[src/rtl/rv32_mem_pkg.sv]
// Shared constants and types for the RV32I load/store bridge.
package rv32_mem_pkg;

  localparam logic [2:0] F3_LB  = 3'b000;
  localparam logic [2:0] F3_LH  = 3'b001;
  localparam logic [2:0] F3_LW  = 3'b010;
  localparam logic [2:0] F3_LBU = 3'b100;
  localparam logic [2:0] F3_LHU = 3'b101;
  localparam logic [2:0] F3_SB  = 3'b000;
  localparam logic [2:0] F3_SH  = 3'b001;
  localparam logic [2:0] F3_SW  = 3'b010;

  localparam logic [3:0] BE_BYTE    = 4'b0001;
  localparam logic [3:0] BE_HALF_LO = 4'b0011;
  localparam logic [3:0] BE_HALF_HI = 4'b1100;
  localparam logic [3:0] BE_WORD    = 4'b1111;

  typedef enum logic [1:0] {
    ST_IDLE,
    ST_BUS,
    ST_DONE,
    ST_FAULT
  } state_e;

endpackage

[src/rtl/lsu_mem_bridge_if.sv]
// Core-side request/response and bus-side cycle signals of the load/store bridge.
interface lsu_mem_bridge_if;
  logic        cpu_req;
  logic        cpu_we;
  logic [31:0] cpu_addr;
  logic [31:0] cpu_wdata;
  logic [2:0]  cpu_funct3;
  logic [31:0] cpu_rdata;
  logic        cpu_done;
  logic        cpu_fault;
  logic        cpu_busy;
  logic        bus_req;
  logic        bus_we;
  logic [31:0] bus_addr;
  logic [31:0] bus_wdata;
  logic [3:0]  bus_be;
  logic        bus_ack;
  logic [31:0] bus_rdata;

  // Bridge side
  modport slave (
    input  cpu_req, cpu_we, cpu_addr, cpu_wdata, cpu_funct3, bus_ack, bus_rdata,
    output cpu_rdata, cpu_done, cpu_fault, cpu_busy,
    output bus_req, bus_we, bus_addr, bus_wdata, bus_be
  );

  // Core + memory side
  modport master (
    output cpu_req, cpu_we, cpu_addr, cpu_wdata, cpu_funct3, bus_ack, bus_rdata,
    input  cpu_rdata, cpu_done, cpu_fault, cpu_busy,
    input  bus_req, bus_we, bus_addr, bus_wdata, bus_be
  );
endinterface

[src/rtl/lsu_lane_align.sv]
// Combinational lane steering: store replication/byte enables, access legality,
// and load lane extraction with sign/zero extension.
module lsu_lane_align
  import rv32_mem_pkg::*;
(
  input  logic        req_we,
  input  logic [2:0]  req_funct3,
  input  logic [1:0]  req_addr_lo,
  input  logic [31:0] req_wdata,
  output logic [31:0] st_wdata,
  output logic [3:0]  be,
  output logic        illegal,
  output logic        misaligned,
  input  logic [2:0]  rsp_funct3,
  input  logic [1:0]  rsp_addr_lo,
  input  logic [31:0] rsp_rdata,
  output logic [31:0] ld_data
);

  logic [31:0] lane;

  always_comb begin
    st_wdata = req_wdata;
    be       = BE_WORD;
    case (req_funct3)
      F3_SB, F3_LBU: begin
        st_wdata = {4{req_wdata[7:0]}};
        be       = BE_BYTE << req_addr_lo;
      end
      F3_SH, F3_LHU: begin
        st_wdata = {2{req_wdata[15:0]}};
        be       = req_addr_lo[1] ? BE_HALF_HI : BE_HALF_LO;
      end
      default: ;
    endcase
  end

  // Unsigned variants exist only for loads, so any store with funct3[2] set is illegal.
  always_comb begin
    illegal    = (req_funct3 == 3'b011) || (req_funct3 == 3'b110) ||
                 (req_funct3 == 3'b111) || (req_we && req_funct3[2]);
    misaligned = ((req_funct3 == F3_LH || req_funct3 == F3_LHU) && req_addr_lo[0]) ||
                 ((req_funct3 == F3_LW) && (req_addr_lo != 2'b00));
  end

  always_comb begin
    lane    = rsp_rdata >> {rsp_addr_lo, 3'b000};
    ld_data = lane;
    case (rsp_funct3)
      F3_LB:   ld_data = {{24{lane[7]}}, lane[7:0]};
      F3_LBU:  ld_data = {24'h0, lane[7:0]};
      F3_LH:   ld_data = {{16{lane[15]}}, lane[15:0]};
      F3_LHU:  ld_data = {16'h0, lane[15:0]};
      default: ld_data = lane;
    endcase
  end

endmodule

[src/rtl/lsu_mem_bridge.sv]
// Load/store bridge: turns core byte/half/word accesses into word-aligned bus
// cycles with byte enables, with fault reporting and a bus timeout.
module lsu_mem_bridge
  import rv32_mem_pkg::*;
#(
  parameter int unsigned TIMEOUT_CYCLES = 16
) (
  input  logic              clk,
  input  logic              reset,
  lsu_mem_bridge_if.slave   io
);

  localparam int unsigned CNT_W = $clog2(TIMEOUT_CYCLES + 1);
  localparam logic [CNT_W-1:0] CNT_LAST = CNT_W'(TIMEOUT_CYCLES - 1);

  state_e           state;
  logic [CNT_W-1:0] cnt;
  logic [2:0]       funct3_q;
  logic [1:0]       addr_lo_q;

  logic [31:0] st_wdata;
  logic [3:0]  be;
  logic        illegal;
  logic        misaligned;
  logic [31:0] ld_data;

  lsu_lane_align u_align (
    .req_we      (io.cpu_we),
    .req_funct3  (io.cpu_funct3),
    .req_addr_lo (io.cpu_addr[1:0]),
    .req_wdata   (io.cpu_wdata),
    .st_wdata    (st_wdata),
    .be          (be),
    .illegal     (illegal),
    .misaligned  (misaligned),
    .rsp_funct3  (funct3_q),
    .rsp_addr_lo (addr_lo_q),
    .rsp_rdata   (io.bus_rdata),
    .ld_data     (ld_data)
  );

  always_ff @(posedge clk) begin
    if (reset) begin
      state        <= ST_IDLE;
      cnt          <= '0;
      funct3_q     <= '0;
      addr_lo_q    <= '0;
      io.cpu_rdata <= '0;
      io.cpu_done  <= 1'b0;
      io.cpu_fault <= 1'b0;
      io.cpu_busy  <= 1'b0;
      io.bus_req   <= 1'b0;
      io.bus_we    <= 1'b0;
      io.bus_addr  <= '0;
      io.bus_wdata <= '0;
      io.bus_be    <= '0;
    end else begin
      case (state)
        ST_IDLE: begin
          if (io.cpu_req) begin
            io.cpu_busy <= 1'b1;
            if (illegal || misaligned) begin
              state        <= ST_FAULT;
              io.cpu_done  <= 1'b1;
              io.cpu_fault <= 1'b1;
              io.cpu_rdata <= '0;
            end else begin
              state        <= ST_BUS;
              cnt          <= '0;
              funct3_q     <= io.cpu_funct3;
              addr_lo_q    <= io.cpu_addr[1:0];
              io.bus_req   <= 1'b1;
              io.bus_we    <= io.cpu_we;
              io.bus_addr  <= {io.cpu_addr[31:2], 2'b00};
              io.bus_wdata <= st_wdata;
              io.bus_be    <= be;
            end
          end
        end
        ST_BUS: begin
          cnt <= cnt + CNT_W'(1);
          // Ack is checked first so an ack on the last allowed cycle still completes cleanly.
          if (io.bus_ack) begin
            state        <= ST_DONE;
            io.bus_req   <= 1'b0;
            io.cpu_done  <= 1'b1;
            io.cpu_fault <= 1'b0;
            if (!io.bus_we) io.cpu_rdata <= ld_data;
          end else if (cnt == CNT_LAST) begin
            state        <= ST_DONE;
            io.bus_req   <= 1'b0;
            io.cpu_done  <= 1'b1;
            io.cpu_fault <= 1'b1;
            io.cpu_rdata <= '0;
          end
        end
        ST_DONE, ST_FAULT: begin
          state        <= ST_IDLE;
          io.cpu_done  <= 1'b0;
          io.cpu_fault <= 1'b0;
          io.cpu_busy  <= 1'b0;
        end
        default: state <= ST_IDLE;
      endcase
    end
  end

endmodule
[src/flat_wrapper.sv]
// flat-port wrapper written by rule: the top's interface ports become plain ports
module lsu_mem_bridge_flat import rv32_mem_pkg::*;
#(
  parameter int unsigned TIMEOUT_CYCLES = 16
)
  (clk, reset, io_cpu_req, io_cpu_we, io_cpu_addr, io_cpu_wdata, io_cpu_funct3, io_bus_ack, io_bus_rdata, io_cpu_rdata, io_cpu_done, io_cpu_fault, io_cpu_busy, io_bus_req, io_bus_we, io_bus_addr, io_bus_wdata, io_bus_be);
  lsu_mem_bridge_if io_i ();
  input  logic clk;
  input  logic reset;
  input wire logic [$bits(io_i.cpu_req)-1:0] io_cpu_req;
  input wire logic [$bits(io_i.cpu_we)-1:0] io_cpu_we;
  input wire logic [$bits(io_i.cpu_addr)-1:0] io_cpu_addr;
  input wire logic [$bits(io_i.cpu_wdata)-1:0] io_cpu_wdata;
  input wire logic [$bits(io_i.cpu_funct3)-1:0] io_cpu_funct3;
  input wire logic [$bits(io_i.bus_ack)-1:0] io_bus_ack;
  input wire logic [$bits(io_i.bus_rdata)-1:0] io_bus_rdata;
  output wire logic [$bits(io_i.cpu_rdata)-1:0] io_cpu_rdata;
  output wire logic [$bits(io_i.cpu_done)-1:0] io_cpu_done;
  output wire logic [$bits(io_i.cpu_fault)-1:0] io_cpu_fault;
  output wire logic [$bits(io_i.cpu_busy)-1:0] io_cpu_busy;
  output wire logic [$bits(io_i.bus_req)-1:0] io_bus_req;
  output wire logic [$bits(io_i.bus_we)-1:0] io_bus_we;
  output wire logic [$bits(io_i.bus_addr)-1:0] io_bus_addr;
  output wire logic [$bits(io_i.bus_wdata)-1:0] io_bus_wdata;
  output wire logic [$bits(io_i.bus_be)-1:0] io_bus_be;
  assign io_i.cpu_req = io_cpu_req;
  assign io_i.cpu_we = io_cpu_we;
  assign io_i.cpu_addr = io_cpu_addr;
  assign io_i.cpu_wdata = io_cpu_wdata;
  assign io_i.cpu_funct3 = io_cpu_funct3;
  assign io_i.bus_ack = io_bus_ack;
  assign io_i.bus_rdata = io_bus_rdata;
  assign io_cpu_rdata = io_i.cpu_rdata;
  assign io_cpu_done = io_i.cpu_done;
  assign io_cpu_fault = io_i.cpu_fault;
  assign io_cpu_busy = io_i.cpu_busy;
  assign io_bus_req = io_i.bus_req;
  assign io_bus_we = io_i.bus_we;
  assign io_bus_addr = io_i.bus_addr;
  assign io_bus_wdata = io_i.bus_wdata;
  assign io_bus_be = io_i.bus_be;
  lsu_mem_bridge #(.TIMEOUT_CYCLES(TIMEOUT_CYCLES)) u_core (.clk(clk), .reset(reset), .io(io_i));
endmodule
[config.mk]
export PLATFORM = asap7
export DESIGN_NAME = lsu_mem_bridge_flat
export DESIGN_NICKNAME = d
export VERILOG_FILES = /design/src/rtl/rv32_mem_pkg.sv /design/src/rtl/lsu_mem_bridge_if.sv /design/src/rtl/lsu_lane_align.sv /design/src/rtl/lsu_mem_bridge.sv /design/src/flat_wrapper.sv
export SDC_FILE = /design/constraint.sdc
export NUM_CORES = 1
export LEC_CHECK = 0
export ABC_AREA = 1
export BUFFER_PORTS_ARGS = -buffer_cell BUFx4_ASAP7_75t_R
export CAP_MARGIN = 20
export CORE_ASPECT_RATIO = 2
export CORE_MARGIN = 0.5
export CORE_UTILIZATION = 50
export CORNER = WC
export CTS_BUF_LIST = BUFx8_ASAP7_75t_R
export DETAILED_ROUTE_END_ITERATION = 8
export PLACE_DENSITY = 0.88
export SYNTH_ARGS = -nofsm -noshare
export SYNTH_HDL_FRONTEND = slang
export SYNTH_SLANG_ARGS = --single-unit
export TNS_END_PERCENT = 100
[constraint.sdc]
# times in ps, capacitances in fF
create_clock -name clk -period 417 [get_ports clk]
set_input_delay 20.85 -clock clk [delete_from_list [all_inputs] [get_ports clk]]
set_output_delay 20.85 -clock clk [all_outputs]
set_load 2 [all_outputs]
# [After elaboration in Yosys (flattened, before gate mapping)]
# Index checks and enable logic that the tools add are counted.
[totals] wordCells=93 out_inout_bits=105 in_bits=104 regBits=115
[op_classes] n_addsub=1 n_eq_ne=19 n_reduce_logical=25 n_shift=2 n_mux=32 n_bitwise=1
[ops] operator="$mux 32" n=5
[ops] operator="$pmux 32 s2" n=2
[ops] operator="$pmux 32 s4" n=1
[ops] operator="$shr 32x5->32" n=1
[ops] operator="$eq 3x3->1 const B" n=6
[ops] operator="$mux 1" n=10
[ops] operator="$mux 5" n=2
[ops] operator="$pmux 5 s2" n=1
[ops] operator="$reduce_and 3->1" n=3
[ops] operator="$mux 2" n=4
[ops] operator="$pmux 4 s2" n=1
[ops] operator="$eq 3x1->1 const B" n=2
[ops] operator="$eq 3x2->1 const B" n=2
[ops] operator="$logic_not 3->1" n=2
[ops] operator="$logic_or 1x1->1" n=6
[ops] operator="$pmux 1 s3" n=2
[ops] operator="$pmux 2 s3" n=1
[ops] operator="$reduce_bool 2->1" n=3
[ops] operator="$reduce_or 2->1" n=3
[ops] operator="$add 5x1->5 const B" n=1
[ops] operator="$eq 5x4->1 const B" n=1
[ops] operator="$reduce_and 5->1" n=1
[ops] operator="$eq 2x2->1 const B" n=2
[ops] operator="$mux 4" n=1
[ops] operator="12 further kinds" n=17

# [Logic depth before layout (Yosys ltp)]
# Gate-level depths: netlist of run 1.
[depth] word_depth=8 depth_mapped=10 depth_no_buf=8

# [Modules after synthesis]
# Synthesis of run 1 repeated with hierarchy kept, for this count alone.
[hier_totals] hier_cells=850 area_unflattened_um2=107.717
[modules_own_cells] module="lsu_mem_bridge" seq_area_each_um2=33.534 instances=1 cells_each=613 area_each_um2=84.302
[modules_own_cells] module="lsu_lane_align" seq_area_each_um2=0.000 instances=1 cells_each=237 area_each_um2=23.415

# [Least setup slack after synthesis of run 1]
# OpenSTA, ideal clock, no wires.
[synth_timing] path_type="register to register" start="register u_core.state[0]" end="register, netlist name u_core.io.cpu_rdata[27]" arrival_ps=384.2 synth_period_minus_slack_ps=414.2 stages_incl_launch_ff=9 path_buffers=2 path_slack_ps=2.8 required_ps=387.0 setup_ps=30.0 cell_sequence="DFFHQNx1 -> INVx2 -> AND3x1 -> BUFx6f -> AOI21x1 -> NAND3x2 -> BUFx6f -> AOI21x1 -> NOR2x2"
[synth_via] elab_chain_cells=3 word_cells_on_any_way=9 classes_between="eq/ne: 5; mux: 1; reduce/logical: 3"
[synth_rtl] item="start, declared" line_no="lsu_mem_bridge.sv:16" rtl="state_e state;"
[synth_rtl] item="start signal, assigned" line_no="lsu_mem_bridge.sv:44" rtl="state <= ST_IDLE;"
[synth_rtl] item="start signal, assigned" line_no="lsu_mem_bridge.sv:63" rtl="state <= ST_FAULT;"
[synth_rtl] item="start signal, assigned" line_no="lsu_mem_bridge.sv:68" rtl="state <= ST_BUS;"
[synth_rtl] item="$eq 2x1->1 / $logic_not 2->1 (equally long branches)" line_no="lsu_mem_bridge.sv:58" rtl="case (state)"
[synth_rtl] item="$ne 3x3->1 (no source line) (tied with other cells)"
[synth_rtl] item="$reduce_and 5->1 (no source line)"
# Parallel ways exist; a longest one is shown, timed or not.
# A chain may end at the register's enable or synchronous reset.

# [Final worst setup path of run 1]
[layout_timing] start="register u_core.state[0]" end="register, netlist name u_core.io.cpu_rdata[4]"
[layout_via] elab_chain_cells=3 word_cells_on_any_way=9 classes_between="eq/ne: 5; mux: 1; reduce/logical: 3"
[layout_rtl] item="$eq 2x1->1 / $logic_not 2->1 (equally long branches)" line_no="lsu_mem_bridge.sv:58"
[layout_rtl] item="$ne 3x3->1 (no source line) (tied with other cells)"
[layout_rtl] item="$reduce_and 5->1 (no source line)"
# Parallel ways exist; a longest one is shown, timed or not.

==> results.json, run 1 <==
{
  "run_status": "finished, final reports clean",
  "antenna-diode-count": 0,
  "horizontal_extent_of_the_die_um": 10.9,
  "final_net_count": 1165,
  "most_used_flip_flop_cell_after_synthesis": "DFFHQNx1",
  "grt_setup_unrepaired": "no",
  "crit_path_cell_chain": "BUFx2, NOR3x1, OAI21x1, NAND2x2, NOR3x2, BUFx6f, NOR2x1, NOR2x2",
  "routed_wl_um": 2280,
  "max-slew-margin-rel_pct": 60.7,
  "pin_count": 209,
  "criticalPathCategory": "reg2reg",
  "timing_worst_slew_pin_value_ps": 126,
  "setup_total_negative_slack_ps": 0,
  "cts_buf_count": 17,
  "number_of_standard_cell_rows_in_the_floorplan": 73,
  "grt_start_max_net_pins": 34,
  "clkTransAtPathRegs_ps": 23,
  "place.port_buffers": 206,
  "num-fill-cells": 972,
  "worst_slack_ps": 13.1,
  "slowest_stage": "DFFHQNx1",
  "dp_hpwl_um": 1790,
  "clock_tree.root_cell": "BUFx8",
  "cts.htree.levels": 4,
  "critPathRequiredTime_ps": 496,
  "vias": 7673,
  "preCtsSetupSlack_ps": -4.23,
  "share_of_synthesized_registers_carrying_an_async_set_or_reset_pct": 0,
  "ant_nets": 0,
  "postSynthRegisterBits": 115,
  "vdd.ir_drop.worst_mv": 2.72,
  "placement.cell_area_um2": 122,
  "netlist_top_cells_area": "DFFHQNx1, OA21x2, AOI21x1, OAI21x1, NAND2x1",
  "routedWlPerCell_um": 1.87,
  "stdcell_area_um2": 130,
  "setup-violations-final": 0,
  "via_per_inst": 6.29,
  "hold_viol": 0,
  "fin_crit_ps": 404,
  "drt_first_iter_violations": 137,
  "worstSetupStartpointType": "register",
  "utilization_pct": 67.0,
  "maxSlewViolCount": 0,
  "coreArea_um2": 195,
  "via_count_of_the_first_global_routing_pass": 7732,
  "drc": 0,
  "skew_ps": 6.15,
  "dieArea_um2": 228,
  "initial_utilization_pct": 50.6,
  "wl_m4_um": 155,
  "setup_crit_end_kind": "register",
  "drive_gt1_share_pct": 51.1,
  "area_growth_pct": 32.4,
  "final.hold.worst_slack_ps": 5.45,
  "netlist.area_leader.share_pct": 34.0,
  "postSynthAreaPerCell_um2": 0.124,
  "clock_latency_ps": 89,
  "numClockSinks": 115,
  "synth.yosys.warnings": 1,
  "power_per_cell_area_mw_per_mm2": 6260,
  "cp.buffers_inverters": 2,
  "yosys.area.top_type": "DFFHQNx1",
  "layout_worst_path_cycle_share_pct": 96.9,
  "fmax_ghz": 2.48,
  "synth.cells.most_frequent": "OA21x2, INVx1, DFFHQNx1",
  "ys_seq_area_share_pct": 34.0,
  "cap_viol_max_count": 0,
  "syn-instance-count": 798,
  "static-leakage-power_nw": 1860,
  "min_path_type": "in2reg",
  "cts_max_path_buffers": 2,
  "critical_path.max_fanout": 18,
  "dr_wl_m3_um": 1360,
  "tritoncts": "done",
  "detail_route.wirelength.m2_um": 665,
  "mappedNetlistArea_um2": 98.6,
  "globalRouteOverflowTotal": 0,
  "dr.pass1.iters": 4,
  "worst_path_dominant_cell_family": "simple AND/OR/NAND/NOR gates",
  "first_pass_grt_wire_length_um": 3590,
  "synth.most_common_cell": "OA21x2",
  "post_synth_num_cell_types": 33,
  "chipHeight_um": 20.9,
  "critical_path.max_stage_delay_ps": 101,
  "arrival_ps": 483,
  "gp_congestion": 0.563,
  "global_route.usage.total_pct": 12.4
}
## power by group
group	internal [mW]	total, mW	switching, mW
combinational	0.131	0.275	0.143
clock	0.134	0.237	0.103
sequential	0.295	0.304	0.00826
## path summary, 6_finish.rpt
kind	from	endpoint	slack, ps	depth (start not counted)
worst min-delay path	io_cpu_addr[10]	u_core.io.bus_addr[10]	5	3
worst min register to register	u_core.io.bus_be[0]	u_core.io.bus_be[0]	77	1
worst max-delay path	u_core.state[0]	u_core.io.cpu_rdata[4]	13	8
worst max register to register	u_core.state[0]	u_core.io.cpu_rdata[4]	13	8
## layout make-up
| type | instances | area, um^2 | share of cell area (%) |
|---|---|---|---|
| Multi-Input combinational cell | 499 | 53.2 | 40.8 |
| Timing Repair Buffer | 300 | 29.3 | 22.5 |
| Tap cell | 146 | 4.26 | 3.26 |
| Tie cell | 2 | 0.0875 | 0.0671 |
| Clock buffer | 20 | 3.50 | 2.68 |
| Sequential cell | 115 | 33.5 | 25.7 |
| Clock inverter | 12 | 0.787 | 0.604 |
| Inverter | 126 | 5.72 | 4.38 |
## worst reg2reg max path: stages (launching register included)
cell	delay, ps
DFFHQNx1	101
BUFx2	52
NOR3x1	33
OAI21x1	36
NAND2x2	38
NOR3x2	28
BUFx6f	45
NOR2x1	42
NOR2x2	22
## state kept, by name (all words and copies together), names as in the netlist, 2 cells and up
register             cells
u_core.addr_lo_q         2
u_core.io.bus_addr      30
u_core.io.bus_wdata     32
u_core.state             2
u_core.io.cpu_rdata     32
u_core.cnt               5
u_core.funct3_q          3
u_core.io.bus_be         4
## cell usage in the layout, fill, tap and decap left out
master and count:
BUFx6f 16, NAND3x1 19, BUFx2 66, AND2x4 1
DFFHQNx2 1, INVx2 8, INVx3 7, BUFx5 3
AO221x1 4, INVx4 2, AOI21x1 57, AND2x2 31
DFFHQNx1 114, TIELOx1 2, XOR2x2 2, NAND2x1 61
BUFx8 20, AO21x1 43, BUFx4 206, NOR2x1 29
INVx1 120, NOR2x2 25, NAND3x2 1, NAND2x2 6
OA21x2 142, NOR3x2 1, NOR3x1 1, OAI22x1 1
AND3x1 13, OAI21x1 54, AND3x4 1, BUFx3 9
INVx5 1, OR3x1 7
## metal layers
| metal | share of wire, % | global-route usage [%] | vias up |
|---|---|---|---|
| M6 | 0 | 0 | 0 |
| M5 | 4.3 | 4.08 | 0 |
| M1 | - | - | 3096 |
| M2 | 29 | 20.7 | 4010 |
| M3 | 60 | 30.9 | 434 |
| M4 | 6.8 | 3.37 | 133 |
| M7 | 0 | 0 | - |
## logic make-up after synthesis
logic type      count (synthesis)  synth area share [%]
other cells                     1                0.0444
xor+xnor                        2                 0.325
simple gates                  196                  21.2
buf+inv                       183                  12.0
compound gates                301                  32.4
flops                         115                  34.0
## per-stage QoR
stage	instances	total power, mW
2_1_floorplan	799	0.507
3_3_place_gp	1137	0.577
3_5_place_dp	1137	0.579
4_1_cts	1217	0.817
5_1_grt	1220	0.838
6_report	1220	0.816
## what timing repair did
item | in CTS | in global routing
endpoints found under the hold margin | 47 | 1
setup endpoints to repair | 11 | 53
resized for setup | 0 | 3
setup buffers | 2 | 2
hold buffers | 46 | 1
cloned | 0 | 0
pin swaps | 0 | 1
No activity file was read; power rests on OpenSTA's default activity.
==> run 2, diff against run 1 <==
--- a/config.mk
+++ b/config.mk
@@ -14,6 +14,7 @@
 export CORNER = WC
 export CTS_BUF_LIST = BUFx8_ASAP7_75t_R
 export DETAILED_ROUTE_END_ITERATION = 8
+export MAX_ROUTING_LAYER = M5
 export PLACE_DENSITY = 0.88
 export SYNTH_ARGS = -nofsm -noshare
 export SYNTH_HDL_FRONTEND = slang
==> results.json, run 2 (same netlist as run 1, synthesis figures left out) <==
{
  "regArea_um2": 33.6,
  "final_net_count": 1194,
  "pin_count": 209,
  "routedWlPerCell_um": 1.88,
  "via_per_inst": 6.25,
  "routed_wl_um": 2350,
  "setup-violations-final": 0,
  "cts_buf_count": 17,
  "detail_route.wirelength.m2_um": 689,
  "area_growth_pct": 34.4,
  "power_per_cell_area_mw_per_mm2": 6180,
  "skew_ps": 5.32,
  "drc": 0,
  "finalNonFillerCells": 1249,
  "setup_total_negative_slack_ps": 0,
  "critPathRequiredTime_ps": 488,
  "stdcell_area_um2": 132,
  "vias": 7801,
  "placement.cell_area_um2": 122,
  "ant_nets": 0,
  "horizontal_extent_of_the_die_um": 10.9,
  "layout_worst_path_cycle_share_pct": 97.4,
  "dr.pass1.iters": 4,
  "hold-path-cell-count": 3,
  "clock_latency_ps": 90,
  "drive_gt1_share_pct": 52.7,
  "setup_crit_end_kind": "register",
  "initial_utilization_pct": 50.6,
  "coreArea_um2": 195,
  "multi_input_area_um2": 53.2,
  "tritoncts": "done",
  "dieArea_um2": 228,
  "min_path_type": "in2reg",
  "chipHeight_um": 20.9,
  "place.port_buffers": 206,
  "worstSetupStartpointType": "register",
  "cts.htree.levels": 4,
  "numClockSinks": 115,
  "clkTransAtPathRegs_ps": 22,
  "drt_first_iter_violations": 136,
  "dp_hpwl_um": 1780,
  "cts_max_path_buffers": 2,
  "gp_congestion": 0.594,
  "critical_path.max_fanout": 18,
  "antenna-diode-count": 0,
  "run_status": "finished, final reports clean",
  "fmax_ghz": 2.46,
  "top_flop_regs": "u_core.io.bus_wdata x32, u_core.io.cpu_rdata x32, u_core.io.bus_addr x30",
  "layout_common_cells": "BUFx4, OA21x2, INVx1",
  "number_of_standard_cell_rows_in_the_floorplan": 73,
  "arrival_ps": 477,
  "wl_m4_um": 156,
  "placed_cells": 1140,
  "criticalPathCategory": "reg2reg",
  "dr_wl_m3_um": 1390,
  "reg2regPathDepth": 8,
  "hold_viol": 0,
  "grt_setup_unrepaired": "yes",
  "layout_commonest_cell": "BUFx4",
  "fin_crit_ps": 406,
  "via_count_of_the_first_global_routing_pass": 7674,
  "utilization_pct": 68.0,
  "static-leakage-power_nw": 1880,
  "first_pass_grt_wire_length_um": 3590,
  "global_route.usage.total_pct": 16.2,
  "cap_viol_max_count": 0,
  "num-fill-cells": 926,
  "maxSlewViolCount": 0,
  "vdd.ir_drop.worst_mv": 2.98,
  "final.hold.worst_slack_ps": 4.80,
  "globalRouteOverflowTotal": 0,
  "timing_worst_slew_pin_value_ps": 122,
  "max-slew-margin-rel_pct": 61.8,
  "clock_tree.root_cell": "BUFx8",
  "grt_start_max_net_pins": 34
}
==> run 2: power by group <==
group | switching [mW] | internal [mW] | leakage, nW
logic | 0.144 | 0.134 | 1500
clock network | 0.110 | 0.125 | 75.7
registers | 0.00804 | 0.295 | 307
total | 0.262 | 0.554 | 1880
==> run 2: layer usage <==
metal | track usage, % | vias up | part of all wire, %
M7 | - | - | 0
M1 | - | 3154 | -
M4 | 3.34 | 136 | 6.6
M6 | - | 0 | 0
M3 | 30.2 | 434 | 59
M2 | 21.1 | 4077 | 29
M5 | 4.82 | 0 | 5.0
==> run 2: final timing paths <==
check / start / endpoint / slack [ps]
max: u_core.state[1] / u_core.io.bus_addr[3] / 11
max reg2reg: u_core.state[1] / u_core.io.bus_addr[3] / 11
min: io_cpu_addr[28] / u_core.io.bus_addr[28] / 5
min reg2reg: u_core.io.bus_be[0] / u_core.io.bus_be[0] / 79
==> run 2: area by class of cell <==
type                    count  area share, %
clock buffers              18           2.38
inverters                 126           4.30
clock inverters            14          0.815
multi-input cells         499           40.2
flip-flops and latches    115           25.3
tie cells                   2         0.0661
repair buffers            329           23.7
well taps                 146           3.21
==> run 2: what timing repair did <==
item	in CTS	in global routing
pin swaps	0	2
hold endpoints to repair	47	19
gates resized for setup	1	7
endpoints found under the setup margin	48	56
hold buffers	52	19
setup buffers	2	4
==> run 2: per-stage QoR <==
| stage | power [mW] | setup WS, ps |
|---|---|---|
| after CTS | 0.815 | 1.49 |
| after detailed placement | 0.580 | -11.8 |
| after global routing | 0.841 | -0.546 |
| after floorplan | 0.507 | 2.80 |
| after global placement | 0.578 | -4.83 |
| final | 0.818 | 10.6 |
==> run 2: worst max-delay path, cell delays in order (launching register included) <==
cell and delay (ps):
DFFHQNx2 111, NAND2x2 44, INVx3 21, NAND2x1 28, INVx2 23, NAND2x2 28
BUFx6f 46, BUFx6f 43, OA21x2 37
==> run 3, diff against run 2 <==
--- a/config.mk
+++ b/config.mk
@@ -10,13 +10,15 @@
 export CAP_MARGIN = 20
 export CORE_ASPECT_RATIO = 2
 export CORE_MARGIN = 0.5
-export CORE_UTILIZATION = 50
+export CORE_UTILIZATION = 51
 export CORNER = WC
 export CTS_BUF_LIST = BUFx8_ASAP7_75t_R
 export DETAILED_ROUTE_END_ITERATION = 8
 export MAX_ROUTING_LAYER = M5
-export PLACE_DENSITY = 0.88
+export PLACE_DENSITY = 0.89
 export SYNTH_ARGS = -nofsm -noshare
 export SYNTH_HDL_FRONTEND = slang
+export SYNTH_HIERARCHICAL = 1
+export SYNTH_MINIMUM_KEEP_SIZE = 0
 export SYNTH_SLANG_ARGS = --single-unit
 export TNS_END_PERCENT = 100
==> results.json, run 3 <==
{
  "run_status": "finished, final reports clean",
  "synth.cells.most_frequent": "OA21x2, INVx1, DFFHQNx1",
  "dp_hpwl_um": 1900,
  "num-fill-cells": 927,
  "worstSetupStartpointType": "register",
  "share_of_synthesized_registers_carrying_an_async_set_or_reset_pct": 0,
  "initial_utilization_pct": 52.1,
  "critPathRequiredTime_ps": 478,
  "utilization_pct": 68.9,
  "finalPower_uw": 833,
  "setup_crit_end_kind": "register",
  "globalRouteOverflowTotal": 0,
  "timing_worst_slew_pin_value_ps": 211,
  "maxSlewViolCount": 0,
  "post_synth_num_cell_types": 34,
  "criticalPathCategory": "reg2reg",
  "layout_worst_path_cycle_share_pct": 98.2,
  "finalNonFillerCells": 1298,
  "gp_congestion": 0.639,
  "postSynthAreaPerCell_um2": 0.127,
  "via_per_inst": 6.22,
  "global_route.usage.total_pct": 16.7,
  "drc": 0,
  "vdd.ir_drop.worst_mv": 3.03,
  "tritoncts": "done",
  "top_flop_regs": "u_core/io.bus_wdata x32, u_core/io.cpu_rdata x32, u_core/io.bus_addr x30",
  "vias": 8077,
  "clock_latency_ps": 90,
  "dr_wl_m3_um": 1460,
  "antenna-diode-count": 0,
  "setup-violations-final": 0,
  "cap_viol_max_count": 0,
  "grt_start_max_net_pins": 77,
  "horizontal_extent_of_the_die_um": 11.3,
  "final.hold.worst_slack_ps": 7.42,
  "critical_path.max_fanout": 32,
  "area_growth_pct": 32.1,
  "cts_max_path_buffers": 2,
  "coreArea_um2": 207,
  "syn-instance-count": 850,
  "dieArea_um2": 243,
  "layout_commonest_cell": "BUFx4",
  "first_pass_grt_wire_length_um": 3880,
  "mappedNetlistArea_um2": 108,
  "static-leakage-power_nw": 2030,
  "arrival_ps": 471,
  "synth.yosys.warnings": 34,
  "final_net_count": 1239,
  "synth.most_common_cell": "OA21x2",
  "min_path_type": "in2reg",
  "netlist.area_leader.share_pct": 31.1,
  "routed_wl_um": 2500,
  "grt_setup_unrepaired": "yes",
  "yosys.area.top_type": "DFFHQNx1",
  "worst_slack_ps": 7.41,
  "netlist_top_cells_area": "DFFHQNx1, OA21x2, NAND3x2, OAI21x1, INVx1",
  "via_count_of_the_first_global_routing_pass": 8159,
  "preCtsSetupSlack_ps": -25.0,
  "chipHeight_um": 21.6,
  "dr.pass1.iters": 3,
  "placed_cells": 1182,
  "layout_common_cells": "BUFx4, OA21x2, INVx1",
  "ys_seq_area_share_pct": 31.1,
  "numClockSinks": 115,
  "cts.htree.levels": 4,
  "detail_route.wirelength.m2_um": 736,
  "ant_nets": 0,
  "fmax_ghz": 2.44,
  "hold_viol": 0,
  "fin_crit_ps": 410,
  "cts_buf_count": 17,
  "pin_count": 209,
  "clkTransAtPathRegs_ps": 22,
  "clock_tree.root_cell": "BUFx8",
  "max-slew-margin-rel_pct": 33.9,
  "most_used_flip_flop_cell_after_synthesis": "DFFHQNx1",
  "drt_first_iter_violations": 116,
  "drive_gt1_share_pct": 55.8,
  "place.port_buffers": 206,
  "number_of_standard_cell_rows_in_the_floorplan": 75,
  "postSynthRegisterBits": 115,
  "power_per_cell_area_mw_per_mm2": 5850,
  "wl_m4_um": 169,
  "routedWlPerCell_um": 1.93,
  "skew_ps": 5.58
}
run 3: cell count changes in the layout (fill, tap and decap cells not counted), moves of 10 or more:
cell	before	now
INVx1	118	139
AND2x2	31	42
OA21x2	142	167
NOR2x1	29	16
NAND2x1	61	25
BUFx6f	11	25
AOI21x1	57	47
NOR2x2	25	3
NAND3x2	1	31
AND3x1	13	30
run 3: final cells by class:
| cell class | instances | area (um^2) | area share, % |
|---|---|---|---|
| flip-flops and latches | 115 | 33.5 | 23.6 |
| tie cells | 2 | 0.0875 | 0.0615 |
| well taps | 150 | 4.37 | 3.07 |
| inverters | 148 | 6.88 | 4.84 |
| clock buffers | 21 | 3.67 | 2.58 |
| clock inverters | 11 | 0.933 | 0.656 |
| multi-input cells | 508 | 59.4 | 41.8 |
| repair buffers | 343 | 33.4 | 23.5 |
run 3: logic make-up after synthesis:
family                 count (synthesis)  share of synthesized area, %
AND/OR/NAND/NOR                      183                          22.8
AO/OA/AOI/OAI                        324                          32.1
other                                  1                        0.0406
XOR/XNOR                               1                         0.149
flip-flops                           115                          31.1
buffers and inverters                226                          13.8
run 3: worst paths after layout:
path	start	endpoint	slack (ps)	cells after the start
setup / recovery	u_core/state[1]	u_core/io.cpu_rdata[17]	7	8
hold / removal	io_cpu_addr[5]	u_core/io.bus_addr[5]	7	3
setup reg to reg	u_core/state[1]	u_core/io.cpu_rdata[17]	7	8
hold reg to reg	u_core/io.bus_wdata[20]	u_core/io.bus_wdata[20]	79	1
run 3: per-stage QoR:
step | area (um^2) | TNS [ps]
global route | 142 | -11.5
CTS | 140 | 0
detailed placement | 131 | -317
global placement | 131 | -181
floorplan | 108 | -91.1
finish | 142 | 0
run 3: critical path, cell delays in order (launching register included):
cell,delay (ps)
DFFHQNx1,91
BUFx6f,44
INVx6,16
NOR2x2,19
NAND2x2,21
OAI21x1,53
BUFx10,73
OAI21x1,27
AOI21x1,20
run 3: power by group:
group	leakage, nW	internal (mW)	switching, mW
clock	84.2	0.142	0.110
sequential	302	0.285	0.00632
combinational	1640	0.137	0.150
run 3: timing repair:
item,in CTS,in global routing
endpoints found under the hold margin,52,23
cloned,0,1
gates resized for setup,1,15
pin swaps,1,1
hold buffers,53,23
setup buffers,2,5
setup endpoints to repair,35,34
run 3: layer usage:
layer | track usage (%) | vias to the layer above | part of all wire [%]
M7 | - | - | 0
M6 | - | 0 | 0
M5 | 5.72 | 0 | 5.5
M4 | 3.58 | 126 | 6.7
M3 | 30.1 | 428 | 58
M2 | 22.0 | 4218 | 29
M1 | - | 3305 | -
